Note: the PDK is modified. The flow below ran on IHP SG13G2 with a modified .lib file, in which the cells' delays, pin capacitances and power were randomly rescaled. The results are therefore not those of the original IHP SG13G2. The other PDK files (.lef, .gds, wire RC) are unchanged.

--- config.mk ---
export PLATFORM = ihp-sg13g2
export DESIGN_NAME = brent_kung_16bit_flat
export DESIGN_NICKNAME = d
export VERILOG_FILES = /design/src/rtl/brent_kung_16bit_if.sv /design/src/rtl/brent_kung_16bit.sv /design/src/flat_wrapper.sv
export SDC_FILE = /design/constraint.sdc
export NUM_CORES = 1
export LEC_CHECK = 0
export BUFFER_PORTS_ARGS = -buffer_cell sg13g2_buf_2
export CAP_MARGIN = 20
export CORE_MARGIN = 18
export CORE_UTILIZATION = 55
export CTS_BUF_LIST = sg13g2_buf_4 sg13g2_buf_8
export CTS_CLUSTER_DIAMETER = 30
export DETAILED_ROUTE_END_ITERATION = 6
export HOLD_SLACK_MARGIN = 0.03
export LIB_FILES = /design/modified/sg13g2_stdcell_typ_1p20V_25C.lib
export PLACE_DENSITY = 0.88
export SLEW_MARGIN = 20
export SYNTH_ARGS = -nofsm -noshare
export SYNTH_HDL_FRONTEND = slang
export SYNTH_SLANG_ARGS = --single-unit
--- constraint.sdc ---
create_clock -name clk -period 3.9 [get_ports clk]
set_input_delay 0.39 -clock clk [delete_from_list [all_inputs] [get_ports clk]]
set_output_delay 0.39 -clock clk [all_outputs]
set_load 0.02 [all_outputs]
--- src/rtl/brent_kung_16bit_if.sv ---
// Operand/result bundle for the 16-bit Brent-Kung adder.
// Operands a, b, cin go into the adder; registered s, cout come back out.
interface brent_kung_16bit_if;
  logic [15:0] a;
  logic [15:0] b;
  logic        cin;
  logic [15:0] s;
  logic        cout;

  modport master (output a, b, cin, input s, cout);
  modport slave  (input a, b, cin, output s, cout);
endinterface

--- src/rtl/brent_kung_16bit.sv ---
// 16-bit adder with a Brent-Kung parallel-prefix carry network.
// The sum and carry-out are registered, giving a latency of one cycle.
module brent_kung_16bit (
  input logic               clk,
  input logic               rst,
  brent_kung_16bit_if.slave bus
);

  logic [15:0] g;
  logic [15:0] p;
  logic [15:0] gl [0:7];
  logic [15:0] pl [0:3];
  logic [16:0] c;
  logic [15:0] sum;

  assign g = bus.a & bus.b;
  assign p = bus.a ^ bus.b;

  always_comb begin
    for (int unsigned l = 0; l < 8; l++) gl[l] = '0;
    for (int unsigned l = 0; l < 4; l++) pl[l] = '0;

    // Position 0 absorbs cin (G[-1]), so every later span ending at bit 0
    // already covers the carry-in.
    gl[0]    = g;
    gl[0][0] = g[0] | (p[0] & bus.cin);
    pl[0]    = p;

    // Up-sweep, levels 1-3: black cells at spans 2, 4 and 8.
    for (int unsigned l = 1; l < 4; l++) begin
      gl[l] = gl[l-1];
      pl[l] = pl[l-1];
      for (int unsigned i = 0; i < 16; i++) begin
        if (((i + 1) % (1 << l)) == 0) begin
          gl[l][i] = gl[l-1][i] | (pl[l-1][i] & gl[l-1][i - (1 << (l-1))]);
          pl[l][i] = pl[l-1][i] & pl[l-1][i - (1 << (l-1))];
        end
      end
    end

    // Level 4 (span 16) and everything after it need G only.
    gl[4]     = gl[3];
    gl[4][15] = gl[3][15] | (pl[3][15] & gl[3][7]);

    // Down-sweep: 11 from 7.
    gl[5]     = gl[4];
    gl[5][11] = gl[4][11] | (pl[3][11] & gl[4][7]);

    // Down-sweep: 5, 9, 13 from 3, 7, 11.
    gl[6] = gl[5];
    for (int unsigned i = 5; i < 16; i += 4) begin
      gl[6][i] = gl[5][i] | (pl[2][i] & gl[5][i-2]);
    end

    // Down-sweep: even positions from their odd neighbour below.
    gl[7] = gl[6];
    for (int unsigned i = 2; i < 16; i += 2) begin
      gl[7][i] = gl[6][i] | (pl[0][i] & gl[6][i-1]);
    end
  end

  assign c   = {gl[7], bus.cin};
  assign sum = p ^ c[15:0];

  always_ff @(posedge clk) begin
    if (rst) begin
      bus.s    <= '0;
      bus.cout <= 1'b0;
    end else begin
      bus.s    <= sum;
      bus.cout <= c[16];
    end
  end

endmodule

--- src/flat_wrapper.sv ---
// flat-port wrapper written by rule: the top's interface ports become plain ports
module brent_kung_16bit_flat 
  (clk, rst, bus_a, bus_b, bus_cin, bus_s, bus_cout);
  brent_kung_16bit_if bus_i ();
  input logic clk;
  input logic rst;
  input wire logic [$bits(bus_i.a)-1:0] bus_a;
  input wire logic [$bits(bus_i.b)-1:0] bus_b;
  input wire logic [$bits(bus_i.cin)-1:0] bus_cin;
  output wire logic [$bits(bus_i.s)-1:0] bus_s;
  output wire logic [$bits(bus_i.cout)-1:0] bus_cout;
  assign bus_i.a = bus_a;
  assign bus_i.b = bus_b;
  assign bus_i.cin = bus_cin;
  assign bus_s = bus_i.s;
  assign bus_cout = bus_i.cout;
  brent_kung_16bit u_core (.clk(clk), .rst(rst), .bus(bus_i));
endmodule
--- ihp-sg13g2_excerpts/config.mk ---
# Some lines of ihp-sg13g2/config.mk
# A value set with ?= is a default, which the design's own settings replace.
export DONT_USE_CELLS += \
sg13g2_lgcp_1 \
sg13g2_sighold \
sg13g2_slgcp_1 \
sg13g2_dfrbp_2
export IO_PLACER_V ?= Metal2
export IO_PLACER_H ?= Metal3
export CORE_MARGIN ?= 17.5
export PLACE_DENSITY ?= 0.65
export MIN_ROUTING_LAYER    ?= Metal2
export MAX_ROUTING_LAYER    ?= Metal5
--- ihp-sg13g2_excerpts/tech.lef ---
# Some lines of ihp-sg13g2/lef/sg13g2_tech.lef
LAYER Metal1
  TYPE ROUTING ;
  DIRECTION HORIZONTAL ;
  PITCH 0.42 ;
  WIDTH 0.16 ;
END Metal1
LAYER Metal2
  TYPE ROUTING ;
  DIRECTION VERTICAL ;
  PITCH 0.48 ;
  WIDTH 0.20 ;
END Metal2
LAYER Metal3
  TYPE ROUTING ;
  DIRECTION HORIZONTAL ;
  PITCH 0.42 ;
  WIDTH 0.20 ;
END Metal3
LAYER Metal4
  TYPE ROUTING ;
  DIRECTION VERTICAL ;
  PITCH 0.48 ;
  WIDTH 0.20 ;
END Metal4
LAYER Metal5
  TYPE ROUTING ;
  DIRECTION HORIZONTAL ;
  PITCH 0.42 ;
  WIDTH 0.20 ;
END Metal5
# Some lines of ihp-sg13g2/lef/sg13g2_stdcell.lef
SITE CoreSite
  CLASS CORE ;
  SIZE 0.48 BY 3.78 ;
END CoreSite
--- ihp-sg13g2_excerpts/setRC.tcl ---
# Some lines of ihp-sg13g2/setRC.tcl
# kohm/um and pF/um, for estimates until the routed wires are extracted.
set_layer_rc -layer Metal2 -resistance 2.53519E-03 -capacitance 1.69121E-04
set_layer_rc -layer Metal3 -resistance 1.54329E-03 -capacitance 1.82832E-04
set_layer_rc -layer Metal4 -resistance 6.31424E-04 -capacitance 1.66454E-04
set_layer_rc -layer Metal5 -resistance 6.84051E-04 -capacitance 8.57431E-05
set_wire_rc -signal -resistance 2.07259E-03 -capacitance 1.73072E-04
set_wire_rc -clock -resistance 2.48603E-03 -capacitance 1.44812E-04
--- ihp-sg13g2_excerpts/modified/cells.lib ---
/* Modified .lib (not the original IHP SG13G2 values) */
/* Excerpt of the modified library that the flow read. It holds, for a selection of cell families,
   the type with the most instances after synthesis (run 1). It also covers part of the worst setup
   path after synthesis (run 1). Some of that path's arcs have their delay table, with only the
   index points near the path's slews and loads. Of an arc's conditions, only those that set its
   delay on the path are kept. The other tables are samples, cut to their first index points.
   Everything else is left out. */
/* /design/modified/sg13g2_stdcell_typ_1p20V_25C.lib (modified) */
library (sg13g2_stdcell_typ_1p20V_25C) {
  delay_model : table_lookup;
  capacitive_load_unit (1,pf);
  leakage_power_unit : "1pW";
  time_unit : "1ns";
  voltage_unit : "1V";
  nom_voltage : 1.2;
  power_lut_template (POWER_7x7ds1) {
    variable_1 : input_transition_time;
    variable_2 : total_output_net_capacitance;
  }
  lu_table_template (TIMING_DELAY_7x7ds1) {
    variable_1 : input_net_transition;
    variable_2 : total_output_net_capacitance;
  }
  power_lut_template (passive_POWER_7x1ds1) {
    variable_1 : input_transition_time;
  }
  cell (sg13g2_a21oi_1) {
    area : 9.072;
    cell_leakage_power : 97.3055;
    pin (Y) {
      direction : "output";
      function : "!((A1*A2)+B1)";
      max_capacitance : 0.3;
    }
    pin (A1) {
      direction : "input";
      capacitance : 0.00343587;
    }
    pin (A2) {
      direction : "input";
      capacitance : 0.00347642;
    }
    pin (B1) {
      direction : "input";
      capacitance : 0.00328125;
    }
  }
  cell (sg13g2_a221oi_1) {
    area : 14.5152;
    pin (Y) {
      direction : "output";
      function : "!((A1*A2)+(B1*B2)+C1)";
      max_capacitance : 0.3;
      timing () {
        related_pin : "B1";
        timing_sense : negative_unate;
        timing_type : combinational;
        when : "(A1 * !A2 * B2 * !C1)";
        cell_rise (TIMING_DELAY_7x7ds1) {
          index_1 ("0.0186, 0.0966, 0.174");
          index_2 ("0.001, 0.0234");
          values ( \
            "0.0954356, 0.296232", \
            "0.122105, 0.32595", \
            "0.141586, 0.351917" \
          );
        }
      }
      timing () {
        related_pin : "C1";
        timing_sense : negative_unate;
        timing_type : combinational;
        when : "(!A1 * !A2 * B1 * !B2)";
        cell_rise (TIMING_DELAY_7x7ds1) {
          index_1 ("0.0186, 0.0966");
          index_2 ("0.001, 0.0234");
          values ( \
            "0.0608354, 0.227885", \
            "0.0892334, 0.26018" \
          );
        }
      }
    }
    pin (A1) {
      direction : "input";
      capacitance : 0.00338187;
    }
    pin (A2) {
      direction : "input";
      capacitance : 0.00342282;
    }
    pin (B1) {
      direction : "input";
      capacitance : 0.00333396;
    }
    pin (B2) {
      direction : "input";
      capacitance : 0.00344347;
    }
    pin (C1) {
      direction : "input";
      capacitance : 0.00325573;
    }
  }
  cell (sg13g2_and2_1) {
    area : 9.072;
    cell_leakage_power : 170.636;
    pin (X) {
      direction : "output";
      function : "(A*B)";
      max_capacitance : 0.3;
      timing () {
        related_pin : "A";
        timing_sense : positive_unate;
        timing_type : combinational;
        cell_rise (TIMING_DELAY_7x7ds1) {
          index_1 ("0.0186, 0.0966");
          index_2 ("0.001, 0.0234, 0.039");
          values ( \
            "0.0543639, 0.110767, 0.146604", \
            "0.0807595, 0.137961, 0.173735" \
          );
        }
      }
    }
    pin (A) {
      direction : "input";
      capacitance : 0.00287309;
    }
    pin (B) {
      direction : "input";
      capacitance : 0.00286582;
    }
  }
  cell (sg13g2_buf_1) {
    area : 7.2576;
    cell_leakage_power : 87.1504;
    pin (X) {
      direction : "output";
      function : "A";
      max_capacitance : 0.3;
      timing () {
        related_pin : "A";
        timing_sense : positive_unate;
        timing_type : combinational;
        cell_rise (TIMING_DELAY_7x7ds1) {
          index_1 ("0.0186, 0.0966");
          index_2 ("0.001, 0.0234, 0.039");
          values ( \
            "0.056659, 0.131459, 0.181136", \
            "0.0945907, 0.17012, 0.219877" \
          );
        }
      }
    }
    pin (A) {
      direction : "input";
      capacitance : 0.0024671;
    }
  }
  cell (sg13g2_dfrbpq_1) {
    area : 48.9888;
    cell_leakage_power : 566.673;
    pin (Q) {
      direction : "output";
      function : "IQ";
      max_capacitance : 0.3;
      timing () {
        related_pin : "CLK";
        timing_sense : non_unate;
        timing_type : rising_edge;
        cell_rise (TIMING_DELAY_7x7ds1) {
          index_1 ("0.0186, 0.0966, 0.174");
          index_2 ("0.001, 0.0234, 0.039");
          values ( \
            "0.12036, 0.170598, 0.203951", \
            "0.14929, 0.199971, 0.233413", \
            "0.169055, 0.219643, 0.253077" \
          );
        }
      }
    }
    pin (CLK) {
      direction : "input";
      capacitance : 0.00312974;
      internal_power () {
        rise_power (passive_POWER_7x1ds1) {
          index_1 ("0.0186, 0.0966");
          values ( \
            "0.0114887, 0.0110869" \
          );
        }
      }
    }
    pin (D) {
      direction : "input";
      capacitance : 0.00160417;
    }
    pin (RESET_B) {
      direction : "input";
      capacitance : 0.00574793;
    }
    ff (IQ,IQN) {
      clear : "RESET_B'";
      clocked_on : "CLK";
      next_state : "D";
    }
  }
  cell (sg13g2_inv_1) {
    area : 5.4432;
    cell_leakage_power : 95.1348;
    pin (Y) {
      direction : "output";
      function : "!(A)";
      max_capacitance : 0.3;
      timing () {
        related_pin : "A";
        timing_sense : negative_unate;
        timing_type : combinational;
        cell_rise (TIMING_DELAY_7x7ds1) {
          index_1 ("0.0186, 0.0966, 0.174");
          index_2 ("0.001, 0.0234, 0.039");
          values ( \
            "0.0273511, 0.112913, 0.170422", \
            "0.0529784, 0.169414, 0.229215", \
            "0.0657809, 0.21417, 0.280945" \
          );
        }
      }
    }
    pin (A) {
      direction : "input";
      capacitance : 0.0025807;
    }
  }
  cell (sg13g2_nand2b_1) {
    area : 9.072;
    cell_leakage_power : 105.467;
    pin (Y) {
      direction : "output";
      function : "!(!A_N*B)";
      max_capacitance : 0.3;
      timing () {
        related_pin : "A_N";
        timing_sense : positive_unate;
        timing_type : combinational;
        cell_rise (TIMING_DELAY_7x7ds1) {
          index_1 ("0.0186, 0.0966, 0.174");
          index_2 ("0.001, 0.0234");
          values ( \
            "0.0458391, 0.103455", \
            "0.0751882, 0.133307", \
            "0.093698, 0.152348" \
          );
        }
      }
    }
    pin (A_N) {
      direction : "input";
      capacitance : 0.00179374;
    }
    pin (B) {
      direction : "input";
      capacitance : 0.0024203;
    }
  }
  cell (sg13g2_nor2_1) {
    area : 7.2576;
    cell_leakage_power : 100.337;
    pin (Y) {
      direction : "output";
      function : "!(A+B)";
      max_capacitance : 0.3;
      timing () {
        related_pin : "A";
        timing_sense : negative_unate;
        timing_type : combinational;
        cell_rise (TIMING_DELAY_7x7ds1) {
          index_1 ("0.0186, 0.0966, 0.174");
          index_2 ("0.001, 0.0234");
          values ( \
            "0.0373336, 0.153896", \
            "0.0583934, 0.181596", \
            "0.0698365, 0.205764" \
          );
        }
      }
      internal_power () {
        related_pin : "B";
        rise_power (POWER_7x7ds1) {
          index_1 ("0.0186, 0.0966");
          index_2 ("0.001, 0.0234, 0.039");
          values ( \
            "0.00203968, 0.00242118, 0.00242347", \
            "0.00196351, 0.00218989, 0.00222233" \
          );
        }
      }
    }
    pin (A) {
      direction : "input";
      capacitance : 0.00231092;
    }
    pin (B) {
      direction : "input";
      capacitance : 0.00221849;
    }
  }
  cell (sg13g2_o21ai_1) {
    area : 9.072;
    cell_leakage_power : 143.103;
    pin (Y) {
      direction : "output";
      function : "!((A1+A2)*B1)";
      max_capacitance : 0.3;
      timing () {
        related_pin : "A1";
        timing_sense : negative_unate;
        timing_type : combinational;
        cell_fall (TIMING_DELAY_7x7ds1) {
          index_1 ("0.0966, 0.174, 0.3294, 0.6408");
          index_2 ("0.001, 0.0234, 0.039");
          values ( \
            "0.0702837, 0.169493, 0.232066", \
            "0.0862906, 0.198046, 0.263091", \
            "0.107011, 0.244367, 0.316753", \
            "0.132088, 0.31532, 0.403074" \
          );
        }
      }
    }
    pin (A1) {
      direction : "input";
      capacitance : 0.00384357;
    }
    pin (A2) {
      direction : "input";
      capacitance : 0.00380828;
    }
    pin (B1) {
      direction : "input";
      capacitance : 0.00365898;
    }
  }
  cell (sg13g2_or3_1) {
    area : 12.7008;
    cell_leakage_power : 101.196;
    pin (X) {
      direction : "output";
      function : "(A+B+C)";
      max_capacitance : 0.3;
      timing () {
        related_pin : "B";
        timing_sense : positive_unate;
        timing_type : combinational;
        cell_rise (TIMING_DELAY_7x7ds1) {
          index_1 ("0.174, 0.3294");
          index_2 ("0.001, 0.0234");
          values ( \
            "0.137913, 0.212705", \
            "0.178604, 0.25594" \
          );
        }
      }
    }
    pin (A) {
      direction : "input";
      capacitance : 0.0028796;
    }
    pin (B) {
      direction : "input";
      capacitance : 0.00280567;
    }
    pin (C) {
      direction : "input";
      capacitance : 0.00266742;
    }
  }
  cell (sg13g2_tiehi) {
    area : 7.2576;
    cell_leakage_power : 101.616;
    pin (L_HI) {
      direction : "output";
      function : "1";
    }
  }
  cell (sg13g2_xnor2_1) {
    area : 14.5152;
    cell_leakage_power : 239.563;
    pin (Y) {
      direction : "output";
      function : "!(A^B)";
      max_capacitance : 0.3;
      timing () {
        related_pin : "A";
        timing_sense : non_unate;
        timing_type : combinational;
        cell_rise (TIMING_DELAY_7x7ds1) {
          index_1 ("0.0186, 0.0966, 0.174");
          index_2 ("0.001, 0.0234");
          values ( \
            "0.0402531, 0.137947", \
            "0.060634, 0.161751", \
            "0.0732949, 0.182312" \
          );
        }
      }
      internal_power () {
        related_pin : "B";
        rise_power (POWER_7x7ds1) {
          index_1 ("0.0186, 0.0966");
          index_2 ("0.001, 0.0234, 0.039");
          values ( \
            "0.0103411, 0.0102981, 0.0100635", \
            "0.00990271, 0.0101077, 0.0100579" \
          );
        }
      }
    }
    pin (A) {
      direction : "input";
      capacitance : 0.0059591;
    }
    pin (B) {
      direction : "input";
      capacitance : 0.00539361;
    }
  }
}
The following results are with the modified .lib, not the original.
Word level (Yosys, flattened, before mapping):

Index checks and enable logic that the tools add are counted.

* bitwise logic cells: 68

Operators with widths (count)
* $and A1 B1 Y1: 38
* $xor A16 B16 Y16: 2
* $or A1 B1 Y1: 27
* $and A16 B16 Y16: 1

* bits in registers: 17
* input port bits: 35
* output and inout bits: 17
* logic and storage cells: 70

Longest topological paths before layout:

Gate-level depths: netlist (run 1).

* word-level depth: 16
* gate-level depth with buffers: 10

Worst setup path after synthesis (run 1):

OpenSTA, ideal clock, no wires.

* kind: input port to flip-flop
* from: in bus_cin
* to: reg, netlist name u_core.bus.s[15]
* library setup time: 0.095 ns
* arrival time: 1.636 ns
* data required time: 3.805 ns
* setup slack: 2.169 ns
* stages on the path: 10
* path buffers: 0
* cell sequence: a21oi_2 -> o21ai_1 -> a221oi_1 -> o21ai_1 -> a21oi_2 -> a221oi_1 -> o21ai_1 -> a221oi_1 -> or3_1 -> a21oi_2

* longest elaborated chain between the ends: 15

RTL lines
* from (decl): line flat_wrapper.sv:9 `input wire logic [$bits(bus_i.cin)-1:0] bus_cin;`
* $and A1 B1 Y1: line brent_kung_16bit.sv:26 `gl[0][0] = g[0] | (p[0] & bus.cin);`
* $or A1 B1 Y1: line brent_kung_16bit.sv:26
* $and A1 B1 Y1: line brent_kung_16bit.sv:35 `gl[l][i] = gl[l-1][i] | (pl[l-1][i] & gl[l-1][i - (1 << (l-1))]);`
* $or A1 B1 Y1: line brent_kung_16bit.sv:35
* $and A1 B1 Y1: line brent_kung_16bit.sv:35
* $or A1 B1 Y1: line brent_kung_16bit.sv:35
* $and A1 B1 Y1: line brent_kung_16bit.sv:35
* $or A1 B1 Y1: line brent_kung_16bit.sv:35
* $and A1 B1 Y1: line brent_kung_16bit.sv:47 `gl[5][11] = gl[4][11] | (pl[3][11] & gl[4][7]);`
* $or A1 B1 Y1: line brent_kung_16bit.sv:47
* $and A1 B1 Y1: line brent_kung_16bit.sv:52 `gl[6][i] = gl[5][i] | (pl[2][i] & gl[5][i-2]);`
* $or A1 B1 Y1: line brent_kung_16bit.sv:52
* $and A1 B1 Y1: line brent_kung_16bit.sv:58 `gl[7][i] = gl[6][i] | (pl[0][i] & gl[6][i-1]);`
* $or A1 B1 Y1: line brent_kung_16bit.sv:58
* $xor A16 B16 Y16: line brent_kung_16bit.sv:63 `assign sum = p ^ c[15:0];`

Every way passes these cells.
A chain may end at the register's enable or synchronous reset.

Worst setup path after layout (run 1):

* from: in bus_cin
* to: reg, netlist name u_core.bus.s[15]

* longest elaborated chain between the ends: 15

RTL lines (line)
* $and A1 B1 Y1: brent_kung_16bit.sv:26
* $or A1 B1 Y1: brent_kung_16bit.sv:26
* $and A1 B1 Y1: brent_kung_16bit.sv:35
* $or A1 B1 Y1: brent_kung_16bit.sv:35
* $and A1 B1 Y1: brent_kung_16bit.sv:35
* $or A1 B1 Y1: brent_kung_16bit.sv:35
* $and A1 B1 Y1: brent_kung_16bit.sv:35
* $or A1 B1 Y1: brent_kung_16bit.sv:35
* $and A1 B1 Y1: brent_kung_16bit.sv:47
* $or A1 B1 Y1: brent_kung_16bit.sv:47
* $and A1 B1 Y1: brent_kung_16bit.sv:52
* $or A1 B1 Y1: brent_kung_16bit.sv:52
* $and A1 B1 Y1: brent_kung_16bit.sv:58
* $or A1 B1 Y1: brent_kung_16bit.sv:58
* $xor A16 B16 Y16: brent_kung_16bit.sv:63

Every way passes these cells.

The excerpt's cells in the synthesized netlist (run 1):

Cells by type
* nor2_1: count 26, total area 188.7 um^2
* xnor2_1: count 18, total area 261.3 um^2
* dfrbpq_1: count 17, total area 832.8 um^2
* o21ai_1: count 16, total area 145.2 um^2
* inv_1: count 11, total area 59.9 um^2
* a21oi_1: count 6, total area 54.4 um^2
* a221oi_1: count 3, total area 43.5 um^2
* and2_1: count 3, total area 27.2 um^2
* nand2b_1: count 3, total area 27.2 um^2
* or3_1: count 2, total area 25.4 um^2
* buf_1: count 1, total area 7.3 um^2
* tiehi: count 1, total area 7.3 um^2
* types not in the excerpt (10): count 36, total area 435.4 um^2
* all cells: count 143, total area 2115.5 um^2

Cell delays on the worst setup path before layout (run 1):

OpenSTA, ideal clock, no wires.

* kind: input port to flip-flop
* arrival at the input port: 0.3900 ns

Arcs
* a21oi_2: arc A2 to Y, edge in and out rise to fall, slew at the input 0.0000 ns, load 0.0058 pF, cell delay 0.0439 ns, arrival at the output 0.4339 ns
* o21ai_1: arc A2 to Y, edge in and out fall to rise, slew at the input 0.0348 ns, load 0.0071 pF, cell delay 0.1035 ns, arrival at the output 0.5374 ns
* a221oi_1: arc B1 to Y, edge in and out rise to fall, slew at the input 0.1031 ns, load 0.0170 pF, cell delay 0.1556 ns, arrival at the output 0.6930 ns
* o21ai_1: arc A2 to Y, edge in and out fall to rise, slew at the input 0.1418 ns, load 0.0094 pF, cell delay 0.1583 ns, arrival at the output 0.8514 ns
* a21oi_2: arc A1 to Y, edge in and out rise to fall, slew at the input 0.1368 ns, load 0.0158 pF, cell delay 0.1121 ns, arrival at the output 0.9635 ns
* a221oi_1: arc C1 to Y, edge in and out fall to rise, slew at the input 0.0827 ns, load 0.0085 pF, cell delay 0.1414 ns, arrival at the output 1.1049 ns
* o21ai_1: arc A1 to Y, edge in and out rise to fall, slew at the input 0.1752 ns, load 0.0068 pF, cell delay 0.1153 ns, arrival at the output 1.2202 ns
* a221oi_1: arc B1 to Y, edge in and out fall to rise, slew at the input 0.0729 ns, load 0.0109 pF, cell delay 0.2036 ns, arrival at the output 1.4238 ns
* or3_1: arc B to X, edge in and out rise to rise, slew at the input 0.2037 ns, load 0.0066 pF, cell delay 0.1644 ns, arrival at the output 1.5881 ns
* a21oi_2: arc A1 to Y, edge in and out rise to fall, slew at the input 0.0471 ns, load 0.0016 pF, cell delay 0.0476 ns, arrival at the output 1.6357 ns

* arrival time: 1.6357 ns
* data required time: 3.8050 ns
* setup slack: 2.1693 ns

The following results are with the modified .lib, not the original.
==> out/qor.yml, run 1 <==
status: "complete, no violations"
critPathKind: "in2reg"
post_synth_xor_area_fraction_pct: 20.6
critPathMaxStageDelay_ns: 0.24
synth-seq-cells: 17
timing.hold.ws_ns: 0.326
fin_crit_ns: 1.84
synth_comb_area_leader: "XOR/XNOR gates"
area_growth_pct: 31.9
dp.final_hpwl_um: 4080
placementRows: 16
drt_iter0_markers: 86
cts-htree-levels: 2
io_buffers: 51
grt_max_degree: 8
min_path_type: "in2reg"
die_h_um: 98.0
path_cells: "buf_2 > a21oi_2 > o21ai_1 > a221oi_1 > o21ai_1 > a21oi_2 > a221oi_1 > o21ai_1 > a221oi_1 > or3_1 > a21oi_2"
fin_nets: 253
startpoint: "bus_cin"
dr.pass1.iters: 4
power.density_nw_per_um2: 177
die_x_um: 98.0
yosysTopAreaCell: "dfrbpq_1"
grt_pass1_wl_um: 7330
cts_tree: "built"
clkSlewWorstSetupHoldPaths_ns: 0.04
synth.area.mux_share_pct: 0
synth_top_area_share_pct: 39.4
worstPathArrival_ns: 1.96
antenna_found_initial: 0
critPathLaunchType: "input pin"
p_sw_share_pct: 22.1
cts_buffers: 5
peakVddDrop_mv: 1.32
rsz0062_at_grt: "no"
grt_overflow: 0
hp-start: "rst"
cp.required_ns: 4.02
crit_slowest_cell: "a221oi_1"
tightest_slew_ns: 0.363
syn_area_um2: 2120
report.final.slew_viol_count: 0
synth_area_per_cell_um2: 14.8
p_sw_w: 0.000109
via_count: 1135
ys_top_cells_by_area: "dfrbpq_1 39%, xnor2_1 12%, nor2_1 8.9%, xor2_1 8.2%, o21ai_1 6.9%"
cts-root-buf: "buf_4"
p_seq_share_pct: 56.0
synth.distinct_cells: 22
num_io_pins: 52
p_leak_nw: 100
cap_violations: 0
start_util_pct: 56.9
worstPathMaxFanout: 5
synth-simple-area-share_pct: 19.0
p_comb_share_pct: 24.5
tns_ns: 0
yosys_warnings: 1
gp_congestion: 0.502
p_clk_share_pct: 19.5
hold_viol: 0
cts_buffer_depth: 2
drc: 0
setup_viol: 0
core_um2: 3720
synth-compound-area-share_pct: 17.6
cts_setup_buffers: 0
slew_headroom_pct: 85.5
critPathCaptureType: "flop"
nWellTaps: 0
fmax_mhz: 544
postRouteAntennaNets: 0
ys_seq_area_share_pct: 39.4
dieArea_um2: 9610
cts_resized: 0
post-route-util_pct: 75.1
min_to: "u_core.bus.s[3]"
synth_cells: 143
fanout_violations: 0
grt_pass1_vias: 1101
cts.sinks: 17
holdPathStages: 2
finalCritPeriodShare_pct: 47.1
intPower_w: 0.000384
drive_above_1_share_pct: 26.9
routedWlPerCell_um: 21.2
ctsHoldBuffers: 0
viasPerCell: 5.18
wirelength_um: 4650
diodes: 0
grt_usage_pct: 7.22
[synthesized netlist by cell type (all sizes together)]
master / instances
xor2: 12
nor3: 5
a21oi: 9
a22oi: 2
dfrbpq: 17
nand2b: 3
and3: 2
tiehi: 1
and2: 3
o21ai: 16
xnor2: 18
nor2b: 2
a221oi: 3
nor2: 26
a21o: 5
nand3b: 1
nand2: 3
buf: 1
or3: 2
nand3: 1
inv: 11
[critical path, delay by kind of cell]
kind,cells,cell delay [ns]
buf+inv,1,0.09
compound gates,9,1.29
simple gates,1,0.18
[stage by stage]
| stage | power [W] | cells | area [um^2] | worst slack (ns) |
|---|---|---|---|---|
| after floorplan | 0.000350 | 159 | 2230 | 2.17 |
| after global placement | 0.000393 | 211 | 2700 | 1.96 |
| after global routing | 0.000517 | 219 | 2790 | 1.92 |
| final | 0.000494 | 219 | 2790 | 2.06 |
| after CTS | 0.000497 | 219 | 2790 | 2.09 |
| after detailed placement | 0.000400 | 211 | 2700 | 1.86 |
[worst max path at each step]
| stage | endpoint | slack, ns | cells after the start |
|---|---|---|---|
| detailed placement | u_core.bus.s[15] | 1.86 | 11 |
| global route | u_core.bus.s[15] | 1.92 | 11 |
| floorplan | u_core.bus.s[15] | 2.17 | 10 |
| global placement | u_core.bus.s[15] | 1.96 | 11 |
| CTS | u_core.bus.s[15] | 2.09 | 11 |
| finish | u_core.bus.s[15] | 2.06 | 11 |
[sequential cells by signal, indices dropped and copies added, names as in the netlist]
signal,count
u_core.bus.s,16
u_core.bus.cout,1
[per-layer routing]
layer	wire (um)	track usage [%]	vias to the layer above
Metal2	3010	22.9	475
Metal4	237	0.157	0
Metal3	1410	7.89	39
Metal5	0	0	-
Metal1	-	-	621
[power groups by stage]
stage          logic (W)  registers (W)  clock network, W
2_1_floorplan  0.0000585       0.000292                 0
6_report        0.000121       0.000276         0.0000962
3_5_place_dp    0.000120       0.000280                 0
3_3_place_gp    0.000114       0.000279                 0
4_1_cts         0.000121       0.000277         0.0000990
5_1_grt         0.000132       0.000278          0.000108
[layout by cell type (no fill, tap or decap), drive strengths merged]
master  instances
a21o            5
a21oi           9
a221oi          3
a22oi           2
and2            3
and3            2
buf            58
dfrbpq         17
inv            14
nand2           3
nand2b          3
nand3           1
nand3b          1
nor2           26
nor2b           2
nor3            5
o21ai          16
or3             2
tiehi          17
xnor2          18
xor2           12
[cell type report]
type / instances / area, um^2
Multi-Input combinational cell: 113 / 1210
Fill cell: 186 / 925
Sequential cell: 17 / 833
Timing Repair Buffer: 53 / 477
Tie cell: 17 / 123
Clock buffer: 5 / 72.6
Inverter: 11 / 59.9
Clock inverter: 3 / 16.3
[cell families (layout without fill, tap and decap cells)]
| logic type | Yosys count | after routing |
|---|---|---|
| simple gates | 48 | 48 |
| compound gates | 35 | 35 |
| buf+inv | 12 | 72 |
| flops | 17 | 17 |
| xor+xnor | 30 | 30 |
| other cells | 1 | 17 |
Note: power is estimated with default switching activity, not from simulation.
==> run 2, diff against run 1 <==
--- a/config.mk
+++ b/config.mk
@@ -5,16 +5,17 @@
 export SDC_FILE = /design/constraint.sdc
 export NUM_CORES = 1
 export LEC_CHECK = 0
+export ABC_AREA = 1
 export BUFFER_PORTS_ARGS = -buffer_cell sg13g2_buf_2
 export CAP_MARGIN = 20
 export CORE_MARGIN = 18
-export CORE_UTILIZATION = 55
+export CORE_UTILIZATION = 45
 export CTS_BUF_LIST = sg13g2_buf_4 sg13g2_buf_8
 export CTS_CLUSTER_DIAMETER = 30
 export DETAILED_ROUTE_END_ITERATION = 6
 export HOLD_SLACK_MARGIN = 0.03
 export LIB_FILES = /design/modified/sg13g2_stdcell_typ_1p20V_25C.lib
-export PLACE_DENSITY = 0.88
+export PLACE_DENSITY = 0.79
 export SLEW_MARGIN = 20
 export SYNTH_ARGS = -nofsm -noshare
 export SYNTH_HDL_FRONTEND = slang
==> constraint.sdc (replaced) <==
create_clock -name clk -period 1.6 [get_ports clk]
set_input_delay 0.16 -clock clk [delete_from_list [all_inputs] [get_ports clk]]
set_output_delay 0.16 -clock clk [all_outputs]
set_load 0.02 [all_outputs]
The following results are with the modified .lib, not the original.
==> run 2 against run 1 <==
  * Sequential share of layout area up 1.9 points
  * Flip-flop and latch count unchanged
  * Die area up 5.8%
  * Via count down 11%
  * Area after synthesis down 11%
  * Combinational power up 92%
  * Worst setup slack worse by 1.9 ns
  * Largest power group unchanged
  * Highest routed layer unchanged
==> out/qor.yml, run 2 <==
core_um2: 3890  # was 3720 um^2
post_synth_xor_area_fraction_pct: 8.45  # was 20.6%
grt_overflow: 0  # unchanged
cts.sinks: 17  # unchanged
p_comb_share_pct: 20.7  # was 24.5%
routedWlPerCell_um: 18.0  # was 21.2 um
placed_cell_area_um2: 2480  # was 2700 um^2
critPathCaptureType: "flop"  # unchanged
critPathKind: "in2reg"  # unchanged
synth-simple-area-share_pct: 36.7  # was 19.0%
yosysMostFrequentCell: "nand2_1"  # was nor2_1
cap_violations: 0  # unchanged
ys_top_cells_by_area: "dfrbpq_1 44%, nand2_1 9.6%, xor2_1 8.4%, nand2_2 6.3%, nor2_1 5.0%"  # was dfrbpq_1 39%, xnor2_1 12%, nor2_1 8.9%, xor2_1 8.2%, o21ai_1 6.9%
intPower_w: 0.000895  # was 0.000384 W
die_h_um: 101  # was 98.0 um
fanout_violations: 0  # unchanged
cts_buffer_depth: 2  # unchanged
syn_area_um2: 1890  # was 2120 um^2
finalCritPeriodShare_pct: 88.7
clkSlewWorstSetupHoldPaths_ns: 0.05  # was 0.04 ns
layout_commonest_cell: "buf_2"  # unchanged
worstPathArrival_ns: 1.55  # was 1.96 ns
status: "complete, no violations"  # unchanged
fin_nets: 252  # was 253
p_sw_w: 0.000226  # was 0.000109 W
dr.pass1.iters: 4  # unchanged
post-route-util_pct: 67.4  # was 75.1%
viasPerCell: 4.63  # was 5.18
report.final.slew_viol_count: 0  # unchanged
synth_common_cells: "25 x nand2_1, 17 x dfrbpq_1, 13 x inv_1, 13 x nor2_1"  # was 26 x nor2_1, 18 x xnor2_1, 17 x dfrbpq_1
setup_viol: 0  # unchanged
cp.required_ns: 1.73  # was 4.02 ns
dieArea_um2: 10200  # was 9610 um^2
cts_tree: "built"  # unchanged
p_seq_share_pct: 58.6  # was 56.0%
io_buffers: 51  # unchanged
hold_viol: 0  # unchanged
gp_congestion: 0.505  # was 0.502
yosysTopAreaCell: "dfrbpq_1"  # unchanged
p_sw_share_pct: 20.1  # was 22.1%
fmax_mhz: 705
top_register: "u_core.bus.s"  # unchanged
startpoint: "bus_a[0]"  # was bus_cin
finalPower_w: 0.00112  # was 0.000494 W
die_x_um: 101  # was 98.0 um
wirelength_um: 3920  # was 4650 um
cts-root-buf: "buf_4"  # unchanged
final_cell_mix: "50 x buf_2, 25 x nand2_1, 17 x dfrbpq_1, 17 x tiehi, 16 x inv_1"  # was 51 x buf_2, 26 x nor2_1, 18 x xnor2_1
drc: 0  # unchanged
synth_top_area_share_pct: 44.0  # was 39.4%
grt_pass1_vias: 1001  # was 1,101
ys_seq_area_share_pct: 44.0  # was 39.4%
cts_buffers: 5  # unchanged
tightest_slew_ns: 0.171  # was 0.363 ns
power.density_nw_per_um2: 427  # was 177 nW/um^2
peakVddDrop_mv: 5.88  # was 1.32 mV
synth.distinct_cells: 19  # was 22
start_util_pct: 48.6  # was 56.9%
hp-start: "bus_cin"  # was rst
stdcell_area_um2: 2620  # was 2790 um^2
p_clk_share_pct: 20.7  # was 19.5%
placementRows: 16  # unchanged
crit_path_end: "u_core.bus.s[15]"  # unchanged
fin_cells: 218  # was 219
yosys_warnings: 1  # unchanged
worstPathMaxFanout: 4  # was 5
area_growth_pct: 38.8  # was 31.9%
postRouteAntennaNets: 0  # unchanged
cts-htree-levels: 2  # unchanged
nWellTaps: 0  # unchanged
grt_pass1_wl_um: 6050  # was 7330 um
dpl.cell_count: 205  # was 211
via_count: 1010  # was 1,135
synth_comb_area_leader: "simple AND/OR/NAND/NOR gates"  # was XOR/XNOR gates
grt_usage_pct: 5.45  # was 7.22%
min_path_type: "in2reg"  # unchanged
synth-seq-cells: 17  # unchanged
synth-compound-area-share_pct: 5.95  # was 17.6%
antenna_found_initial: 0  # unchanged
drive_above_1_share_pct: 33.0  # was 26.9%
dp.final_hpwl_um: 3380  # was 4080 um
synthFlopType: "dfrbpq_1"  # unchanged
grt_max_degree: 9  # was 8
reg_top3: "u_core.bus.s x16, u_core.bus.cout x1"  # unchanged
synth_area_per_cell_um2: 13.9  # was 14.8 um^2
timing.hold.ws_ns: 0.0794  # was 0.326 ns
critPathLaunchType: "input pin"  # unchanged
synth_cells: 136  # was 143
num_io_pins: 52  # unchanged
p_leak_nw: 139  # was 100 nW
fin_crit_ns: 1.42
drt_iter0_markers: 30  # was 86
slew_headroom_pct: 93.2  # was 85.5%
synth.area.mux_share_pct: 0  # unchanged
diodes: 0  # unchanged
largest_reg_flops: 16  # unchanged
==> run 2: changes by cell type in the layout (fill, tap and decap cells not counted), sizes merged, moves of 4 or more <==
cell | before | now
a21o | 5 | 1
buf | 58 | 64
nand2 | 3 | 36
nand3 | 1 | 10
nor2 | 26 | 16
nor3 | 5 | 10
o21ai | 16 | 3
xnor2 | 18 | 0
==> run 2: repair_timing <==
item,in CTS,in global routing
hold buffers,0,0
resized for setup,0,1
setup buffers,0,5
endpoints found under the setup margin,0,3
==> run 2: worst max-delay path, stage by stage <==
cell and delay [ns]:
buf_2 0.07, nor2_2 0.04, o21ai_1 0.12, nand2_2 0.08, nand2_2 0.03, nand2_2 0.04
nand2_2 0.03, nand2_2 0.04, nand2_2 0.03, nand2_2 0.05, nand2_2 0.04, nand2_2 0.05
nand2_2 0.04, nand2_2 0.05, nand3_1 0.05, nand3_1 0.08, nand3_1 0.05, nand3_1 0.08
nand3_1 0.06, nand3_1 0.08, nand3_1 0.06, nand3_1 0.08, nand3_1 0.05, nand2_1 0.05
nor2_2 0.05
==> run 2: worst min-delay path by stage <==
stage                     depth (start not counted)          endpoint  slack [ns]
final                                             2   u_core.bus.s[0]        0.08
after floorplan                                   1   u_core.bus.s[2]        0.21
after global routing                              2   u_core.bus.s[0]        0.07
after CTS                                         2   u_core.bus.s[1]        0.10
after global placement                            2   u_core.bus.s[0]        0.32
after detailed placement                          2  u_core.bus.s[13]        0.33
==> run 2: final cells by class <==
class	count	area, um^2
tie	17	123
inverter	14	78.0
fill	202	1270
sequential	17	833
clock buffer	5	72.6
timing repair buffer	59	535
clock inverter	3	16.3
multi-input combinational	103	965
==> run 2: cell families after synthesis <==
logic type / count (synthesis)
DFF: 17
other: 1
AOI/OAI and AO/OA: 12
and+or+nand+nor: 80
buffers and inverters: 15
xor gates and xnor gates: 11
==> run 2: layer usage <==
| metal | share of wire, % | up-vias | wire length (um) | GRT usage [%] |
|---|---|---|---|---|
| Metal4 | 2.8 | 0 | 110 | 0 |
| Metal1 | - | 590 | - | - |
| Metal2 | 60 | 396 | 2360 | 15.1 |
| Metal5 | 0 | - | 0 | 0 |
| Metal3 | 37 | 24 | 1450 | 7.70 |
==> run 2: metrics by stage <==
stage          TNS (ns)  setup slack (ns)
2_1_floorplan         0             0.180
3_3_place_gp          0            0.0471
3_5_place_dp    -0.0562           -0.0360
4_1_cts               0             0.190
5_1_grt        -0.00747          -0.00747
6_report              0             0.181
==> run 2: power by group through the flow <==
stage / clock (W) / sequential, W / combinational [W]
floorplan: 0 / 0.000688 / 0.000104
global placement: 0 / 0.000662 / 0.000215
detailed placement: 0 / 0.000663 / 0.000224
CTS: 0.000239 / 0.000656 / 0.000224
global route: 0.000255 / 0.000658 / 0.000257
finish: 0.000232 / 0.000656 / 0.000232
==> run 3, diff against run 2 <==
--- a/config.mk
+++ b/config.mk
@@ -6,16 +6,17 @@
 export NUM_CORES = 1
 export LEC_CHECK = 0
 export ABC_AREA = 1
-export BUFFER_PORTS_ARGS = -buffer_cell sg13g2_buf_2
 export CAP_MARGIN = 20
-export CORE_MARGIN = 18
-export CORE_UTILIZATION = 45
+export CORE_AREA = 18 18 81 84
 export CTS_BUF_LIST = sg13g2_buf_4 sg13g2_buf_8
 export CTS_CLUSTER_DIAMETER = 30
 export DETAILED_ROUTE_END_ITERATION = 6
+export DIE_AREA = 0 0 99 102
+export DONT_BUFFER_PORTS = 1
+export GPL_TIMING_DRIVEN = 0
 export HOLD_SLACK_MARGIN = 0.03
 export LIB_FILES = /design/modified/sg13g2_stdcell_typ_1p20V_25C.lib
-export PLACE_DENSITY = 0.79
+export PLACE_DENSITY = 0.68
 export SLEW_MARGIN = 20
 export SYNTH_ARGS = -nofsm -noshare
 export SYNTH_HDL_FRONTEND = slang
The following results are with the modified .lib, not the original.
==> run 3 against run 2 <==
  * Non-clock buffer count down 55
  * Fmax increased by 0.43%
  * Flip-flop and latch count did not move
  * Critical path depth did not move
  * Routed wire length fell by 18%
  * Combinational power shrank 47%
  * Critical path type unchanged
==> out/qor.yml, run 3 (same netlist as run 2, synthesis figures left out) <==
status: "complete, no violations"  # unchanged
antenna_found_initial: 0  # unchanged
min_path_type: "in2reg"  # unchanged
cp.required_ns: 1.73  # about the same
final_cell_mix: "25 x nand2_1, 17 x dfrbpq_1, 17 x tiehi"  # was 50 x buf_2, 25 x nand2_1, 17 x dfrbpq_1, 17 x tiehi, 16 x inv_1
routedWlPerCell_um: 19.8  # was 18.0 um
grt_overflow: 0  # unchanged
top_register: "u_core.bus.s"  # unchanged
timing.hold.ws_ns: 0.0761  # was 0.0794 ns
crit_path_end: "u_core.bus.s[15]"  # unchanged
worstPathArrival_ns: 1.55  # about the same
crit_slowest_cell: "nand3_1"  # was o21ai_1
grt_pass1_wl_um: 5050  # was 6050 um
fin_cells: 163  # was 218
power.density_nw_per_um2: 491  # was 427 nW/um^2
nWellTaps: 0  # unchanged
critPathLaunchType: "input pin"  # unchanged
fanout_violations: 0  # unchanged
cts-htree-levels: 2  # unchanged
stdcell_area_um2: 2140  # was 2620 um^2
crit_family: "simple AND/OR/NAND/NOR gates"  # unchanged
hold_viol: 0  # unchanged
fill_cells: 231  # was 202
hp-start: "bus_b[8]"  # was bus_cin
cts_tree: "built"  # unchanged
crit_cells: 25  # unchanged
fmax_mhz: 708  # was 705 MHz
finalCritPeriodShare_pct: 88.3  # was 88.7%
wirelength_um: 3220  # was 3920 um
fin_crit_ns: 1.41  # was 1.42 ns
dp.final_hpwl_um: 2770  # was 3380 um
io_buffers: 0  # was 51
grt_usage_pct: 4.76  # was 5.45%
dr.pass1.iters: 4  # unchanged
setup_viol: 0  # unchanged
layout_commonest_cell: "nand2_1"  # was buf_2
postRouteAntennaNets: 0  # unchanged
clkSlewWorstSetupHoldPaths_ns: 0.04  # was 0.05 ns
critPathMaxStageDelay_ns: 0.13  # was 0.12 ns
path_common_cell: "nand2_2"  # unchanged
critPathKind: "in2reg"  # unchanged
critPathCaptureType: "flop"  # unchanged
peakVddDrop_mv: 2.62  # was 5.88 mV
reg_top3: "u_core.bus.s x16, u_core.bus.cout x1"  # unchanged
p_leak_nw: 205  # was 139 nW
diodes: 0  # unchanged
drive_above_1_share_pct: 12.9  # was 33.0%
crit_buf_inv: 1  # unchanged
cts_buffers: 5  # unchanged
fin_nets: 197  # was 252
slew_headroom_pct: 93.9  # was 93.2%
drt_iter0_markers: 41  # was 30
startpoint: "bus_cin"  # was bus_a[0]
die_x_um: 99  # was 101 um
tightest_slew_ns: 0.154  # was 0.171 ns
rsz0062_at_grt: "no"
cap_violations: 0  # unchanged
start_util_pct: 47.1  # was 48.6%
report.final.slew_viol_count: 0  # unchanged
gp_congestion: 0.496  # was 0.505
core_um2: 4010  # was 3890 um^2
cts.sinks: 17  # unchanged
dieArea_um2: 10100  # was 10,200 um^2
cts-root-buf: "buf_4"  # unchanged
worstPathMaxFanout: 4  # unchanged
num_io_pins: 52  # unchanged
grt_pass1_vias: 824  # was 1,001
die_h_um: 102  # was 101 um
dpl.cell_count: 153  # was 205
cts_buffer_depth: 2  # unchanged
via_count: 826  # was 1,010
drc: 0  # unchanged
grt_max_degree: 9  # unchanged
area_growth_pct: 13.0  # was 38.8%
placementRows: 17  # was 16
largest_reg_flops: 16  # unchanged
placed_cell_area_um2: 2010  # was 2480 um^2
cts_resized: 0  # unchanged
viasPerCell: 5.07  # was 4.63
## run 3: how the worst min path moves through the flow
stage / to / slack (ns) / cells after the start
after CTS: u_core.bus.s[8] / 0.07 / 3
after floorplan: u_core.bus.s[2] / 0.21 / 1
after global routing: u_core.bus.s[8] / 0.06 / 3
after global placement: u_core.bus.s[2] / 0.21 / 1
after detailed placement: u_core.bus.s[2] / 0.21 / 1
final: u_core.bus.s[8] / 0.08 / 3
## run 3: report_power, final
group          internal, W  switching (W)  total, W
sequential        0.000650      0.0000374  0.000688
clock             0.000134       0.000101  0.000235
combinational    0.0000604      0.0000641  0.000124
## run 3: layer usage
layer / vias to the layer above / wire length (um) / global-route usage (%)
Metal5: - / 0 / 0
Metal4: 0 / 75 / 0
Metal3: 15 / 1240 / 7.10
Metal2: 331 / 1910 / 12.5
Metal1: 480 / - / -
## run 3: stage by stage
stage          worst slack (ns)  TNS (ns)  util (%)  power [W]
6_report                  0.187         0      53.3    0.00105
5_1_grt                 0.00267         0      53.3    0.00110
4_1_cts                   0.198         0      53.3    0.00106
3_5_place_dp            -0.0348   -0.0348      50.2   0.000816
3_3_place_gp             0.0530         0      50.0   0.000810
2_1_floorplan             0.180         0         -   0.000793
## run 3: final cells by class
cell class              count  area [um^2]  area share, %
flip-flops and latches     17          833           39.0
inverters                  14         78.0           3.65
multi-input cells         103          965           45.2
clock inverters             3         16.3          0.765
clock buffers               5         72.6           3.40
tie cells                  17          123           5.78
repair buffers              3         39.9           1.87
plain buffers               1         7.26          0.340
## run 3: what timing repair did
| action | 4_1_cts | 5_1_grt |
|---|---|---|
| hold buffers | 2 | 0 |
| endpoints found under the setup margin | 0 | 0 |
| setup buffers | 0 | 0 |
| endpoints found under the hold margin | 3 | 0 |
